--- config.mk ---
export PLATFORM = ihp-sg13g2
export DESIGN_NAME = wb_vmemem_master
export DESIGN_NICKNAME = d
export VERILOG_FILES = /design/src/rtl/wb_vmemem_master.sv
export SDC_FILE = /design/constraint.sdc
export NUM_CORES = 1
export LEC_CHECK = 0
export BUFFER_PORTS_ARGS = -buffer_cell sg13g2_buf_2
export CORE_MARGIN = 18
export CORE_UTILIZATION = 41
export CTS_CLUSTER_SIZE = 6
export DETAILED_ROUTE_END_ITERATION = 8
export HOLD_SLACK_MARGIN = 0.06
export PLACE_DENSITY = 0.65
export RECOVER_POWER = 100
export SYNTH_ARGS = -nofsm -noshare
export SYNTH_HDL_FRONTEND = slang
export SYNTH_SLANG_ARGS = --single-unit
--- constraint.sdc ---
create_clock -name clk -period 1.7 [get_ports clk]
set_clock_uncertainty 0.2 [all_clocks]
set_input_delay 0.255 -clock clk [delete_from_list [all_inputs] [get_ports clk]]
set_output_delay 0.255 -clock clk [all_outputs]
set_load 0.02 [all_outputs]
--- src/rtl/wb_vmemem_master.sv ---
// Wishbone single-access bridge onto a VME memory-strobe register interface.
// Issues one-cycle rd/wr strobes, waits for the matching done, and errors out via a watchdog.
module wb_vmemem_master #(
  parameter int unsigned ADDR_W  = 2,
  parameter int unsigned TIMEOUT = 255
) (
  input  logic              clk,
  input  logic              rst_n,
  input  logic              wb_cyc_i,
  input  logic              wb_stb_i,
  input  logic              wb_we_i,
  input  logic [ADDR_W-1:0] wb_adr_i,
  input  logic [15:0]       wb_dat_i,
  output logic [15:0]       wb_dat_o,
  output logic              wb_ack_o,
  output logic              wb_err_o,
  output logic              wb_stall_o,
  output logic [ADDR_W-1:0] mem_addr_o,
  output logic [15:0]       mem_wrdata_o,
  output logic              mem_rd_o,
  output logic              mem_wr_o,
  input  logic [15:0]       mem_rddata_i,
  input  logic              mem_rddone_i,
  input  logic              mem_wrdone_i,
  output logic [7:0]        timeout_cnt_o
);

  typedef enum logic [1:0] {IDLE, RD_WAIT, WR_WAIT} state_t;

  localparam logic [15:0] WD_LAST = 16'(TIMEOUT - 1);

  state_t      state;
  logic [15:0] watchdog;
  logic        abort_q;
  logic        done;
  logic        expired;
  logic        aborting;

  always_comb begin
    done     = ((state == RD_WAIT) && mem_rddone_i) ||
               ((state == WR_WAIT) && mem_wrdone_i);
    expired  = (watchdog == WD_LAST);
    // A cycle drop on the finishing edge still counts as an abort.
    aborting = abort_q || !wb_cyc_i;
  end

  always_ff @(posedge clk) begin
    if (!rst_n) begin
      state         <= IDLE;
      watchdog      <= '0;
      abort_q       <= 1'b0;
      wb_dat_o      <= '0;
      wb_ack_o      <= 1'b0;
      wb_err_o      <= 1'b0;
      wb_stall_o    <= 1'b0;
      mem_addr_o    <= '0;
      mem_wrdata_o  <= '0;
      mem_rd_o      <= 1'b0;
      mem_wr_o      <= 1'b0;
      timeout_cnt_o <= '0;
    end else begin
      mem_rd_o <= 1'b0;
      mem_wr_o <= 1'b0;
      wb_ack_o <= 1'b0;
      wb_err_o <= 1'b0;
      case (state)
        IDLE: begin
          wb_stall_o <= 1'b0;
          if (wb_cyc_i && wb_stb_i && !wb_stall_o) begin
            mem_addr_o   <= wb_adr_i;
            mem_wrdata_o <= wb_dat_i;
            mem_rd_o     <= !wb_we_i;
            mem_wr_o     <= wb_we_i;
            state        <= wb_we_i ? WR_WAIT : RD_WAIT;
            watchdog     <= '0;
            abort_q      <= 1'b0;
            wb_stall_o   <= 1'b1;
          end
        end
        RD_WAIT, WR_WAIT: begin
          if (!wb_cyc_i) abort_q <= 1'b1;
          if (done || expired) begin
            // Stall stays high through the ack/err cycle so no request overlaps it.
            state   <= IDLE;
            abort_q <= 1'b0;
            if (aborting) begin
              wb_stall_o <= 1'b0;
            end else if (done) begin
              wb_ack_o <= 1'b1;
              if (state == RD_WAIT) wb_dat_o <= mem_rddata_i;
            end else begin
              wb_err_o <= 1'b1;
              if (timeout_cnt_o != 8'hFF) timeout_cnt_o <= timeout_cnt_o + 8'd1;
            end
          end else begin
            watchdog <= watchdog + 16'd1;
          end
        end
        default: state <= IDLE;
      endcase
    end
  end

endmodule

# [After elaboration in Yosys (flattened, before gate mapping)]
# Cells that the tools add are included.
[op_classes] eq_ne=9 n_reduce_logical=22 bitwise=5 mux=17 addsub=2
[ops] operator="$mux W16" count=2
[ops] operator="$pmux W16 S2" count=1
[ops] operator="$add A16 B1 Y16 const B" count=1
[ops] operator="$eq A16 B8 Y1 const B" count=1
[ops] operator="$reduce_and A3 Y1" count=4
[ops] operator="$reduce_and A5 Y1" count=2
[ops] operator="$add A8 B1 Y8 const B" count=1
[ops] operator="$mux W1" count=8
[ops] operator="$ne A2 B2 Y1 const B" count=4
[ops] operator="$ne A8 B8 Y1 const B" count=1
[ops] operator="$mux W2" count=3
[ops] operator="$not A1 Y1" count=5
[ops] operator="$logic_and A1 B1 Y1" count=4
[ops] operator="$pmux W1 S2" count=2
[ops] operator="$pmux W2 S2" count=1
[ops] operator="$reduce_and A2 Y1" count=2
[ops] operator="$reduce_or A4 Y1" count=1
[ops] operator="$logic_not A1 Y1" count=3
[ops] operator="$logic_or A1 B1 Y1" count=3
[ops] operator="$ne A3 B3 Y1 const B" count=1
[ops] operator="$eq A2 B1 Y1 const B" count=1
[ops] operator="$eq A2 B2 Y1 const B" count=1
[ops] operator="$logic_not A2 Y1" count=1
[ops] operator="$reduce_bool A2 Y1" count=1
[ops] operator="$reduce_or A2 Y1" count=1
[word_totals] wordCells=67 out_inout_bits=47 in_bits=41 register_bits=66

# [Longest topological paths before layout]
# Gate-level depths: netlist (run 1).
[logic_depth] ltp_word=6 mapped_depth=6 ltp_nobuf=5

# [Least setup slack after synthesis (run 1)]
# No wires, ideal clock.
[synth_path] path_kind="register to register" from="reg watchdog[6]" to="reg timeout_cnt_o[3]" t_required_ns=1.382 n_path_buf=0 synth_period_minus_slack_ns=1.403 slack_ns=0.297 t_arrival_ns=1.085 setup_time_ns=0.118 stages_incl_launch_ff=6 path_cell_list="dfrbpq_1 -> nand4_1 -> or4_1 -> nor4_2 -> nand4_1 -> mux2_1"
[synth_via] elab_chain_cells=3
[synth_rtl] item="start: declaration" line="33" text="logic [15:0] watchdog;"
[synth_rtl] item="start signal: assignment" line="96" text="watchdog <= watchdog + 16'd1;"
[synth_rtl] item="$eq A16 B8 Y1" line="42" text="expired = (watchdog == WD_LAST);"
[synth_rtl] item="$logic_or A1 B1 Y1" line="82" text="if (done || expired) begin"
[synth_rtl] item="$reduce_and A5 Y1 (no line)"
[synth_rtl] item="end signal: assignment" line="93" text="if (timeout_cnt_o != 8'hFF) timeout_cnt_o <= timeout_cnt_o + 8'd1;"
[synth_rtl] item="end: declaration" line="25" text="output logic [7:0] timeout_cnt_o"
# No other way between the ends.
# A chain may end at the register's enable or synchronous reset.

# [Worst setup path in the final report (run 1)]
[layout_path] from="reg wb_stall_o" to="reg mem_wrdata_o[11]"
[layout_via] elab_chain_cells=3
[layout_rtl] item="start: declaration" line="17" text="output logic wb_stall_o,"
[layout_rtl] item="start signal: assignment" line="55" text="wb_stall_o <= 1'b0;"
[layout_rtl] item="start signal: assignment" line="68" text="wb_stall_o <= 1'b0;"
[layout_rtl] item="start signal: assignment" line="77" text="wb_stall_o <= 1'b1;"
[layout_rtl] item="$logic_not A1 Y1" line="69" text="if (wb_cyc_i && wb_stb_i && !wb_stall_o) begin"
[layout_rtl] item="$logic_and A1 B1 Y1" line="69"
[layout_rtl] item="$reduce_and A2 Y1 (no line)"
[layout_rtl] item="end signal: assignment" line="71" text="mem_wrdata_o <= wb_dat_i;"
[layout_rtl] item="end: declaration" line="19" text="output logic [15:0] mem_wrdata_o,"
# No other way between the ends.

==> impl_summary.log, run 1 <==
[metrics] Total Wirelength: roughly 12000 um
[metrics] switching part of the total power: 16.7%
[metrics] global placer's final weighted congestion: 0.532
[metrics] crit path kind: reg -> reg
[metrics] count of placed standard cells in the final layout, fillers left out: 581
[metrics] global-route wire length before repair: 19600 um
[metrics] post-synthesis average cell area: around 17 um2
[metrics] Core ar.: about 13000 um2
[metrics] standard-cell row count: 30
[metrics] synthesized instance count: 336
[metrics] CP Data Arrival Time: between 1.5 and 2 ns
[metrics] failing checks: fanout limit
[metrics] switching component of the power: 596 uW
[metrics] Antenna Diode Count: 0
[metrics] number of nets at the end of the flow: 610
[metrics] share of power burned in the clock network: ~34%
[metrics] Cells after DPL: 505
[metrics] number of buffer and inverter stages on the critical path: 2
[metrics] count of different cell masters after synthesis: 26
[metrics] run status: finished with violations
[metrics] horizontal die dimension: ~150 um
[metrics] number of buffers created by CTS: 17
[metrics] Fmax achieved: 619 MHz
[metrics] effective utilization at floorplan: 42.8%
[metrics] TritonCTS clock tree: built
[metrics] leak pwr: 364 nW
[metrics] Worst EP required: 1.72 ns
[metrics] Num Clock Sinks: 66
[metrics] sum of negative setup slack: 0 ns
[metrics] fill cell total of the finished layout: 721
[metrics] total iterations of the first detailed-routing run: 4
[metrics] number of I/O pins: 88
[metrics] Tap Cells: 0
[metrics] Port Buffer Count: 87
[metrics] number of setup violations in the final report: 0
[metrics] overall power of the completed layout: 3.58 mW
[metrics] final worst-path cycle share: 95.0%
[metrics] Area growth syn-to-layout: 43.7%
[metrics] Crit Path Max Fanout: 8
[metrics] final worst setup slack: ~0.085 ns
[metrics] via count of the first global-routing pass: roughly 3100
[metrics] delay contributed by the slowest stage of the critical path: between 0.3 and 0.4 ns
[metrics] share of the yosys chip area belonging to registers: 56.7%
[metrics] path category of the worst min-delay check: reg -> reg
[metrics] type of element capturing the critical path: register
[metrics] cell with the largest stage delay on the worst path: sg13g2_dlygate4sd3_1
[metrics] overall routing resource usage: 7.37%
[metrics] area enclosed by the die boundary: 23700 um2
[metrics] peak ir drop on the vdd network: between 6 and 7 mV
[metrics] Max Buffers Root-to-Sink: 2
[metrics] combinational fraction of design power: 6.3%
[metrics] post-detailed-route wirelength per cell: 21.2 um
[metrics] buffer type at the clock tree root: sg13g2_buf_4
[metrics] floorplan die height: around 150 um
[metrics] power per cell area: 436 nW/um2
[metrics] number of antenna violations at the first check in global routing: 0
[metrics] DRC marker count from the first detailed-route iteration: 161
[metrics] Setup WS pre-CTS: 0.0721 ns
[metrics] Final Hold Fails: 0
[metrics] post-synthesis cell area: roughly 5700 um2
[metrics] number of max-cap violations: 0
[metrics] kind of start point of the critical path: register
[metrics] Overflow after GRT: 0
[metrics] largest net degree at the start of global routing: 17
[metrics] post-CTS clock slew at the launch and capture registers of the worst setup and hold paths: 0.03 ns
[metrics] pins over their fanout limit: 1
[metrics] DRC errors left: 0
[metrics] H-tree depth: 4
[metrics] worst-margin pin slew: ~0.32 ns
[metrics] total number of vias: ~3000
[metrics] max_slew headroom: a little under 90%
[metrics] Largest delay share family, worst path: buffers and inverters
[metrics] total count of max-transition violations in the final report: 0
[metrics] Ys Warns: 1
[metrics] insertion delay to the later sink of the worst-skew pair: 0.34 ns
[metrics] via density per instance: between 5 and 6
[metrics] number of flip-flops and latches in the synthesized netlist: 66
[metrics] CP Cell Sequence: nand3b_1 -> nor3_1 -> buf_1 -> nand2_1 -> a21oi_1 -> dlygate4sd3_1
[metrics] sequential share of power: between 60% and 70%
[metrics] cell-internal power: ~3 mW
[metrics] Detail Route Antenna Nets: 0
[metrics] total half-perimeter wirelength after legalization and detailed placement: 8960 um
[metrics] fraction of final layout cells with drive strength greater than 1: about 11%
[metrics] time the final worst path needs with I/O delays and setup: 1.61 ns
[repair_timing]
action	4_1_cts	5_1_grt
hold buffers	42	1
endpoints found under the hold margin	43	1
setup buffers	0	2
setup endpoints to repair	0	4
gates resized for setup	0	2
[stage by stage]
| stage | util [%] | hold WS (ns) | area, um2 |
|---|---|---|---|
| after floorplan | - | 0.0787 | 6180 |
| after global placement | 53.2 | 0.0857 | 7090 |
| after detailed placement | 53.2 | 0.0899 | 7090 |
| after CTS | 61.9 | 0.0870 | 8250 |
| after global routing | 61.5 | 0.100 | 8200 |
| final | 61.5 | 0.0948 | 8200 |
[layout by cell type (no fill, tap or decap), drive strengths merged]
cell and n:
buf 139, mux2 4, nand4 9, nor4 14
xnor2 9, nor2 26, nand3 14, a21oi 39
dfrbpq 66, dlygate4sd3 43, o21ai 8, and3 5
and2 8, a22oi 2, or2 1, or4 2
xor2 5, nor2b 3, nand2 62, nor3 7
a21o 2, tiehi 66, nand2b 21, inv 21
and4 3, nand3b 2
[worst paths after layout]
check                                startpoint          endpoint  slack (ns)  cells after the start
worst max register to register       wb_stall_o  mem_wrdata_o[11]        0.09                      6
worst min register to register  mem_wrdata_o[8]   mem_wrdata_o[8]        0.09                      2
worst max-delay path                 wb_stall_o  mem_wrdata_o[11]        0.09                      6
worst min-delay path            mem_wrdata_o[8]   mem_wrdata_o[8]        0.09                      2
[cell type report]
cell class / count / area [um2] / share of cell area (%)
Clock buffer: 17 / 392 / 4.78
Clock inverter: 14 / 76.2 / 0.929
Sequential cell: 66 / 3230 / 39.4
Tie cell: 66 / 479 / 5.84
Inverter: 7 / 39.9 / 0.487
Timing Repair Buffer: 165 / 1670 / 20.4
Multi-Input combinational cell: 246 / 2310 / 28.2
[tightest hold or removal path, cell delays in order, from the launching register on]
cell and delay, ns:
sg13g2_dfrbpq_1 0.17, sg13g2_nand2_1 0.03, sg13g2_a21oi_1 0.05
[sequential cells by signal (all words and copies together) (netlist names)]
name and cells:
state 2, wb_dat_o 16, abort_q 1, wb_ack_o 1, timeout_cnt_o 8, mem_addr_o 2
mem_rd_o 1, wb_stall_o 1, watchdog 16, wb_err_o 1, mem_wr_o 1, mem_wrdata_o 16
[metal layers]
metal	wire, um	track usage [%]	vias to the layer above
Metal1	-	-	1621
Metal2	6790	19.4	1327
Metal5	0	0	-
Metal4	173	0.0387	0
Metal3	5340	11.1	39
[cell usage after synthesis]
library cell / count / area (um2)
sg13g2_a21oi_1: 39 / 354
sg13g2_o21ai_1: 8 / 72.6
sg13g2_or2_1: 1 / 9.07
sg13g2_dfrbpq_1: 66 / 3230
sg13g2_inv_1: 7 / 38.1
sg13g2_nor2b_1: 3 / 27.2
sg13g2_a21o_1: 2 / 25.4
sg13g2_and4_1: 3 / 43.5
sg13g2_nand3b_1: 2 / 25.4
sg13g2_and2_1: 8 / 72.6
sg13g2_tiehi: 1 / 7.26
sg13g2_buf_1: 16 / 116
sg13g2_xnor2_1: 9 / 131
sg13g2_and3_1: 5 / 63.5
sg13g2_a22oi_1: 2 / 21.7
sg13g2_mux2_1: 4 / 72.6
sg13g2_nand2b_1: 21 / 191
sg13g2_nor4_2: 2 / 43.5
sg13g2_nor2_1: 26 / 189
sg13g2_nor3_1: 7 / 63.5
sg13g2_nand3_1: 14 / 127
sg13g2_nand2_1: 62 / 450
sg13g2_or4_1: 2 / 29.0
sg13g2_nor4_1: 12 / 131
sg13g2_nand4_1: 9 / 98.0
sg13g2_xor2_1: 5 / 72.6
[power by group through the flow]
stage                     combinational, mW  clock [mW]  sequential, mW
after floorplan                      0.0733           0            2.18
after global placement                0.164           0            2.17
after detailed placement              0.166           0            2.17
after CTS                             0.225        1.23            2.15
after global routing                  0.249        1.31            2.15
final                                 0.226        1.21            2.15
[logic make-up after synthesis]
logic type	after synthesis	share of synthesized area (%)
other	1	0.127
XOR/XNOR	14	3.56
flip-flops	66	56.7
AND/OR/NAND/NOR	177	27.4
buffers and inverters	23	2.70
multiplexers	4	1.27
AO/OA/AOI/OAI	51	8.30
No activity file was read; power rests on OpenSTA's default activity.
==> run 2, diff against run 1 <==
Settings changed: ABC_AREA set to 1, BUFFER_PORTS_ARGS -buffer_cell sg13g2_buf_2 to unset, DONT_BUFFER_PORTS set to 1, PLACE_DENSITY 0.65 to unset.
==> run 2 against run 1 <==
  * The run still ends with fanout limit unresolved
  * Synthesized area shrank 2.8%
  * Die area is 2.2% lower
  * First-iteration DRC count unchanged
  * Critical path depth up 5
  * Non-clock buffer count fell by 92
  * Synthesized cell count increased by 6.0%
  * Total power decreased by 0.37%
  * Sequential cell count did not move
  * Core utilization is 4.9 points lower
  * Setup slack worse by 0.0035 ns
  * Sequential power grew 2%
  * Critical path type is now in -> reg
  * Largest power group unchanged
==> impl_summary.log, run 2 <==
[metrics] dominant cell type by area after synthesis: sg13g2_dfrbpq_1
[metrics] via count of the first global-routing pass: 2554 (-17%)
[metrics] prevailing post-synth register cell: sg13g2_dfrbpq_1
[metrics] post-detailed-route wirelength per cell: 20.9 um (-1.1%)
[metrics] highest metal layer used by the detailed router: Metal4
[metrics] Max Buffers Root-to-Sink: 2 (unchanged)
[metrics] max_slew headroom: 90.1% (+2.7 points)
[metrics] Port Buffer Count: 0 (-100%)
[metrics] power per cell area: 481 nW/um2 (+10%)
[metrics] DRC errors left: 0 (unchanged)
[metrics] path category of the worst min-delay check: reg -> reg
[metrics] via density per instance: 4.94 (-3.9%)
[metrics] final cell utilization of the core: 56.6% (-4.9 points)
[metrics] number of setup violations in the final report: 0 (unchanged)
[metrics] total iterations of the first detailed-routing run: 4 (unchanged)
[metrics] insertion delay to the later sink of the worst-skew pair: 0.33 ns (about the same)
[metrics] number of max-cap violations: 0 (unchanged)
[metrics] Overflow after GRT: 0 (unchanged)
[metrics] global-route wire length before repair: 16700 um (-15%)
[metrics] Tap Cells: 0 (unchanged)
[metrics] Min Hold Slack: 0.0982 ns (+0.00343 ns)
[metrics] Ys Warns: 1 (unchanged)
[metrics] Detail Route Antenna Nets: 0 (unchanged)
[metrics] post-synthesis average cell area: 15.6 um2 (-8.3%)
[metrics] biggest regs: mem_wrdata_o x16, watchdog x16, wb_dat_o x16
[metrics] count of different cell masters after synthesis: 26 (unchanged)
[metrics] number of nets at the end of the flow: 543 (-11%)
[metrics] horizontal die dimension: 152 um (-1.1%)
[metrics] floorplan die height: 152 um (-1.1%)
[metrics] share of power burned in the clock network: 33.1% (-0.6 points)
[metrics] global placer's final weighted congestion: 0.550 (+3.4%)
[metrics] standard-cell row count: 30 (unchanged)
[metrics] total number of vias: 2539 (-15%)
[metrics] worst-margin pin slew: 0.249 ns (-0.0674 ns)
[metrics] CP Cell Sequence: dlygate4sd3_1 -> inv_1 -> nor2_2 -> nand2_1 -> nor2b_2 -> nand2_2 -> inv_4 -> nand4_1 -> nand2_1 -> dlygate4sd3_1 -> a21oi_1
[metrics] TritonCTS clock tree: built
[metrics] time the final worst path needs with I/O delays and setup: 1.62 ns (+0.00347 ns)
[metrics] cell with the largest stage delay on the worst path: sg13g2_dlygate4sd3_1
[metrics] leak pwr: 401 nW (+10%)
[metrics] leading cell types by count after synthesis: 68 x sg13g2_inv_1, 66 x sg13g2_dfrbpq_1, 47 x sg13g2_nand2_1
[metrics] Area growth syn-to-layout: 33.8%
[metrics] Metal2 Wirelength: 5720 um (-16%)
[metrics] H-tree depth: 4 (unchanged)
[metrics] number of antenna violations at the first check in global routing: 0 (unchanged)
[metrics] total half-perimeter wirelength after legalization and detailed placement: 7620 um (-15%)
[metrics] Num Clock Sinks: 66 (unchanged)
[metrics] routed wl Metal3: 4870 um (-8.8%)
[metrics] synthesized instance count: 356 (+6.0%)
[metrics] crit path kind: in -> reg
[metrics] most frequent standard cell in the layout excluding fill and tap cells: sg13g2_inv_1
[metrics] failing checks: fanout limit
[metrics] share of Yosys cell area claimed by the top area cell type: 58.3% (+1.6 points)
[metrics] switching component of the power: 583 uW (-2.2%)
[metrics] buffer type at the clock tree root: sg13g2_buf_4
[metrics] sequential share of power: 61.5% (+1.5 points)
[metrics] post-CTS clock slew at the launch and capture registers of the worst setup and hold paths: 0.03 ns (about the same)
[metrics] top-count cell post-synth: sg13g2_inv_1
[metrics] sum of negative setup slack: 0 ns (unchanged)
[metrics] Final Hold Fails: 0 (unchanged)
[metrics] number of buffers created by CTS: 17 (unchanged)
[metrics] pins over their fanout limit: 1 (unchanged)
[metrics] total count of max-transition violations in the final report: 0 (unchanged)
[metrics] most area-consuming cells after synthesis: sg13g2_dfrbpq_1 58%, sg13g2_o21ai_1 6.7%, sg13g2_inv_1 6.7%
[metrics] peak ir drop on the vdd network: 8.55 mV (+42%)
[metrics] switching part of the total power: 16.4% (-0.30 points)
[metrics] Crit Path Max Fanout: 5 (-3)
[metrics] fraction of final layout cells with drive strength greater than 1: 10.1% (-1.1 points)
[metrics] largest net degree at the start of global routing: 19 (+2)
[metrics] final worst-path cycle share: 95.2% (+0.20 points)
[metrics] Metal4 routed wirelength: 168 um (-2.9%)
[metrics] number of I/O pins: 88 (unchanged)
[metrics] share of the yosys chip area belonging to registers: 58.3% (+1.6 points)
[metrics] cell-internal power: 2.98 mW (about the same)
[metrics] Worst EP required: 1.71 ns (about the same)
[metrics] Antenna Diode Count: 0 (unchanged)
[metrics] run status: finished with violations
[metrics] number of flip-flops and latches in the synthesized netlist: 66 (unchanged)
[metrics] area enclosed by the die boundary: 23200 um2 (-2.2%)
[metrics] Fmax achieved: 618 MHz (-0.21%)
[metrics] delay contributed by the slowest stage of the critical path: 0.37 ns (-0.02 ns)
[metrics] Core ar.: 13100 um2 (-1.6%)
[metrics] combinational fraction of design power: 5.4% (-0.9 points)
[metrics] type of element capturing the critical path: register
[metrics] post-synthesis cell area: 5550 um2 (-2.8%)
[metrics] Total Wirelength: 10800 um (-12%)
[metrics] CP Data Arrival Time: 1.63 ns (about the same)
[metrics] kind of start point of the critical path: input pin
[metrics] overall routing resource usage: 6.44% (-0.93 points)
[metrics] DRC marker count from the first detailed-route iteration: 161 (unchanged)
[metrics] effective utilization at floorplan: 42.3% (-0.51 points)
[metrics] most frequent cells in the layout: 80 x sg13g2_inv_1, 66 x sg13g2_tiehi, 59 x sg13g2_dfrbpq_1
[run 2: changes by cell type in the layout (fill, tap and decap cells not counted), sizes merged, moves of 7 or more]
cell / previous run / this run
a21oi: 39 / 30
and2: 8 / 1
buf: 139 / 39
dlygate4sd3: 43 / 51
inv: 21 / 85
nand2: 62 / 52
nand2b: 21 / 3
nor2: 26 / 37
nor3: 7 / 22
nor4: 14 / 1
o21ai: 8 / 41
xnor2: 9 / 0
[run 2: final cells by class]
cell class                 instances  area (um2)
sequential                        66        3250
tie                               66         479
multi-input combinational        207        1820
fill                             705        5700
timing repair buffer              73        1000
clock buffer                      17         392
inverter                          71         403
clock inverter                    14        76.2
[run 2: power by group through the flow]
stage	Clock (mW)	Combinational [mW]	Sequential [mW]
2_1_floorplan	0	0.0960	2.21
3_3_place_gp	0	0.105	2.22
3_5_place_dp	0	0.108	2.22
4_1_cts	1.21	0.182	2.19
5_1_grt	1.29	0.212	2.20
6_report	1.18	0.191	2.19
[run 2: per-stage QoR]
stage	instance area, um2	setup slack [ns]	instances	power [mW]
floorplan	6020	0.407	421	2.30
global placement	6040	0.272	427	2.32
detailed placement	6040	0.225	427	2.32
CTS	7330	0.00912	508	3.59
global route	7420	-0.00553	514	3.70
finish	7420	0.0820	514	3.57
[run 2: logic make-up after synthesis]
group | count (synthesis) | synth area share [%]
buffers and inverters | 82 | 9.00
other | 1 | 0.131
DFF | 66 | 58.3
and+or+nand+nor | 135 | 20.6
AOI/OAI and AO/OA | 72 | 12.0
[run 2: path summary, 6_finish.rpt]
check,end,slack [ns],startpoint,cells after the start
worst min register to register,watchdog[7],0.1,watchdog[7],2
worst min-delay path,watchdog[7],0.1,watchdog[7],2
worst max-delay path,timeout_cnt_o[1],0.08,wb_cyc_i,11
worst max register to register,timeout_cnt_o[1],0.12,state[1],12
[run 2: critical path: cells and delay by family]
kind                   cells  cell delay (ns)
AO/OA/AOI/OAI              1             0.04
buffers and inverters      4             0.84
AND/OR/NAND/NOR            6             0.49
[run 2: per-layer routing]
metal	vias to the layer above	GRT usage, %
Metal4	0	0
Metal2	1101	16.4
Metal1	1410	-
Metal3	28	10.1
Metal5	-	0
[run 2: what timing repair did]
item / in CTS / in global routing
hold buffers: 50 / 2
gates resized for setup: 0 / 20
endpoints found under the hold margin: 49 / 2
setup endpoints to repair: 0 / 20
setup buffers: 0 / 2
==> run 3, diff against run 2 <==
Settings changed: CORE_UTILIZATION 41 to 55, PLACE_DENSITY set to 0.74.
==> run 3 against run 2 <==
  * The run still ends with fanout limit unresolved
  * Sequential power hardly changed
  * Hold slack improved by 0.0032 ns
  * Fmax is 2.6% lower
  * Core utilization grew 18 points
  * Register-to-register slack worse by 0.02 ns
  * Sequential share of layout area grew 0.55 points
  * Critical path depth is 1 lower
  * Total power grew 0.48%
  * Clock-buffer cell count unchanged
  * Design area is 1.6% lower
  * Critical endpoint is now timeout_cnt_o[5]
==> impl_summary.log, run 3 (synthesis results as in run 2) <==
[metrics] insertion delay to the later sink of the worst-skew pair: 0.33 ns (about the same)
[metrics] Overflow after GRT: 0 (unchanged)
[metrics] global placer's final weighted congestion: 0.529 (-3.8%)
[metrics] post-detailed-route wirelength per cell: 22.7 um (+8.5%)
[metrics] run status: finished with violations
[metrics] floorplan die height: 136 um (-10%)
[metrics] final worst-path cycle share: 97.7% (+2.6 points)
[metrics] number of I/O pins: 88 (unchanged)
[metrics] sequential share of power: 61.2% (-0.3 points)
[metrics] max_slew headroom: 92.3% (+2.2 points)
[metrics] via density per instance: 5.28 (+6.9%)
[metrics] DRC marker count from the first detailed-route iteration: 202 (+25%)
[metrics] overall power of the completed layout: 3.58 mW (+0.48%)
[metrics] power per cell area: 491 nW/um2 (+2.1%)
[metrics] type of element capturing the critical path: register
[metrics] sum of negative setup slack: 0 ns (unchanged)
[metrics] number of antenna violations at the first check in global routing: 0 (unchanged)
[metrics] biggest regs: mem_wrdata_o x16, watchdog x16, wb_dat_o x16
[metrics] total half-perimeter wirelength after legalization and detailed placement: 7500 um (-1.5%)
[metrics] crit path kind: in -> reg
[metrics] Detail Route Antenna Nets: 0 (unchanged)
[metrics] pins over their fanout limit: 1 (unchanged)
[metrics] Total Wirelength: 11500 um (+6.8%)
[metrics] switching component of the power: 603 uW (+3.4%)
[metrics] Final Hold Fails: 0 (unchanged)
[metrics] number of nets at the end of the flow: 535 (-1.5%)
[metrics] worst r2r dst: timeout_cnt_o[5]
[metrics] Max Buffers Root-to-Sink: 2 (unchanged)
[metrics] TritonCTS clock tree: built
[metrics] Area growth syn-to-layout: 31.7%
[metrics] combinational fraction of design power: 5.4% (about the same)
[metrics] R2R setup slack: 0.10 ns (-0.02 ns)
[metrics] standard-cell row count: 26 (-13%)
[metrics] Worst EP required: 1.72 ns (about the same)
[metrics] Reg-to-Reg Start: timeout_cnt_o[0]
[metrics] failing checks: fanout limit
[metrics] largest net degree at the start of global routing: 17 (-2)
[metrics] capturing instance or port of the critical path: timeout_cnt_o[5]
[metrics] fill cell total of the finished layout: 405 (-43%)
[metrics] effective utilization at floorplan: 56.5% (+14 points)
[metrics] startpoint of the worst hold path: watchdog[1]
[metrics] Port Buffer Count: 0 (unchanged)
[metrics] kind of start point of the critical path: input pin
[metrics] total iterations of the first detailed-routing run: 4 (unchanged)
[metrics] Fmax achieved: 602 MHz (-2.6%)
[metrics] CP Data Arrival Time: 1.68 ns (+0.05 ns)
[metrics] time the final worst path needs with I/O delays and setup: 1.66 ns (+0.0437 ns)
[metrics] total number of vias: 2672 (+5.2%)
[metrics] area enclosed by the die boundary: 18600 um2 (-20%)
[metrics] number of setup violations in the final report: 0 (unchanged)
[metrics] worst-margin pin slew: 0.193 ns (-0.0558 ns)
[metrics] cell-internal power: 2.98 mW (about the same)
[metrics] number of buffers created by CTS: 17 (unchanged)
[metrics] count of cells along the worst register-to-register path: 7 (-5)
[metrics] H-tree depth: 4 (unchanged)
[metrics] switching part of the total power: 16.8% (+0.48 points)
[metrics] path category of the worst min-delay check: reg -> reg
[metrics] global-route wire length before repair: 17800 um (+6.5%)
[metrics] horizontal die dimension: 136 um (-10%)
[metrics] Core ar.: 9810 um2 (-25%)
[metrics] Tap Cells: 0 (unchanged)
[metrics] CP Launch Point: mem_rddone_i
[metrics] number of max-cap violations: 0 (unchanged)
[metrics] post-CTS clock slew at the launch and capture registers of the worst setup and hold paths: 0.03 ns (about the same)
[metrics] peak ir drop on the vdd network: 9.08 mV (+6.1%)
[metrics] via count of the first global-routing pass: 2646 (+3.6%)
[metrics] buffer type at the clock tree root: sg13g2_buf_4
[metrics] fraction of final layout cells with drive strength greater than 1: 8.10% (-2.0 points)
[metrics] DRC errors left: 0 (unchanged)
[metrics] share of power burned in the clock network: 33.4% (+0.3 points)
[metrics] Num Clock Sinks: 66 (unchanged)
[metrics] overall routing resource usage: 8.95% (+2.5 points)
[metrics] Antenna Diode Count: 0 (unchanged)
[metrics] Crit Path Max Fanout: 5 (unchanged)
[metrics] most frequent standard cell in the layout excluding fill and tap cells: sg13g2_inv_1
[metrics] total count of max-transition violations in the final report: 0 (unchanged)
[metrics] leak pwr: 209 nW (-48%)
[metrics] most frequent cells in the layout: 82 x sg13g2_inv_1, 66 x sg13g2_tiehi, 65 x sg13g2_dfrbpq_1
-- run 3: changes by cell type in the layout (fill, tap and decap cells not counted), moves of 2 or more --
cell and change:
sg13g2_dfrbpq_1 +6, sg13g2_dfrbpq_2 -6, sg13g2_buf_1 -4, sg13g2_dlygate4sd3_1 -4
sg13g2_nor2_1 +3, sg13g2_nor2_2 -3, sg13g2_inv_1 +2, sg13g2_inv_2 -2
sg13g2_nand2_1 +2, sg13g2_nand2_2 -2
-- run 3: routing by layer --
metal,global-route usage (%),vias to the layer above,routed length [um]
Metal3,11.6,70,4180
Metal1,-,1397,-
Metal4,0.305,2,431
Metal5,0,-,25
Metal2,25.6,1203,6850
-- run 3: worst max-delay path, cell delays in order --
cell and delay [ns]:
sg13g2_dlygate4sd3_1 0.38, sg13g2_nor2b_2 0.10, sg13g2_a21oi_1 0.12, sg13g2_nor2b_2 0.15, sg13g2_nand2_2 0.08, sg13g2_inv_4 0.05
sg13g2_nand2b_2 0.06, sg13g2_o21ai_1 0.08, sg13g2_dlygate4sd3_1 0.38, sg13g2_nor2_1 0.04
-- run 3: timing repair --
item | CTS | global route
setup endpoints to repair | 0 | 13
hold endpoints to repair | 52 | 0
setup buffers | 0 | 4
gates resized for setup | 0 | 4
hold buffers | 47 | 0
-- run 3: power by group through the flow --
stage               registers (mW)  clock network [mW]  logic, mW
global route                  2.20                1.29      0.214
CTS                           2.19                1.21      0.179
global placement              2.21                   0      0.102
finish                        2.19                1.20      0.194
detailed placement            2.21                   0      0.106
floorplan                     2.21                   0     0.0960
-- run 3: how the worst min path moves through the flow --
stage / end / slack (ns) / cells past startpoint
finish: watchdog[1] / 0.10 / 2
global route: wb_dat_o[13] / 0.12 / 5
CTS: watchdog[7] / 0.09 / 2
detailed placement: watchdog[7] / 0.08 / 2
global placement: watchdog[7] / 0.08 / 2
floorplan: watchdog[7] / 0.06 / 2
-- run 3: through the flow --
stage	instances	area (um2)	util, %	hold slack [ns]	worst slack [ns]
6_report	506	7300	74.4	0.101	0.0383
3_5_place_dp	422	6010	61.2	0.0822	0.187
3_3_place_gp	422	6010	61.2	0.0838	0.238
4_1_cts	500	7240	73.8	0.0911	0.00346
5_1_grt	506	7300	74.4	0.124	-0.0210
2_1_floorplan	421	6020	-	0.0617	0.407
-- run 3: final cells by class --
cell class | count | area [um2] | share of cell area, %
sequential | 66 | 3240 | 44.3
multi-input combinational | 207 | 1810 | 24.8
timing repair buffer | 65 | 907 | 12.4
tie | 66 | 479 | 6.56
inverter | 71 | 399 | 5.47
clock buffer | 17 | 392 | 5.37
clock inverter | 14 | 76.2 | 1.04
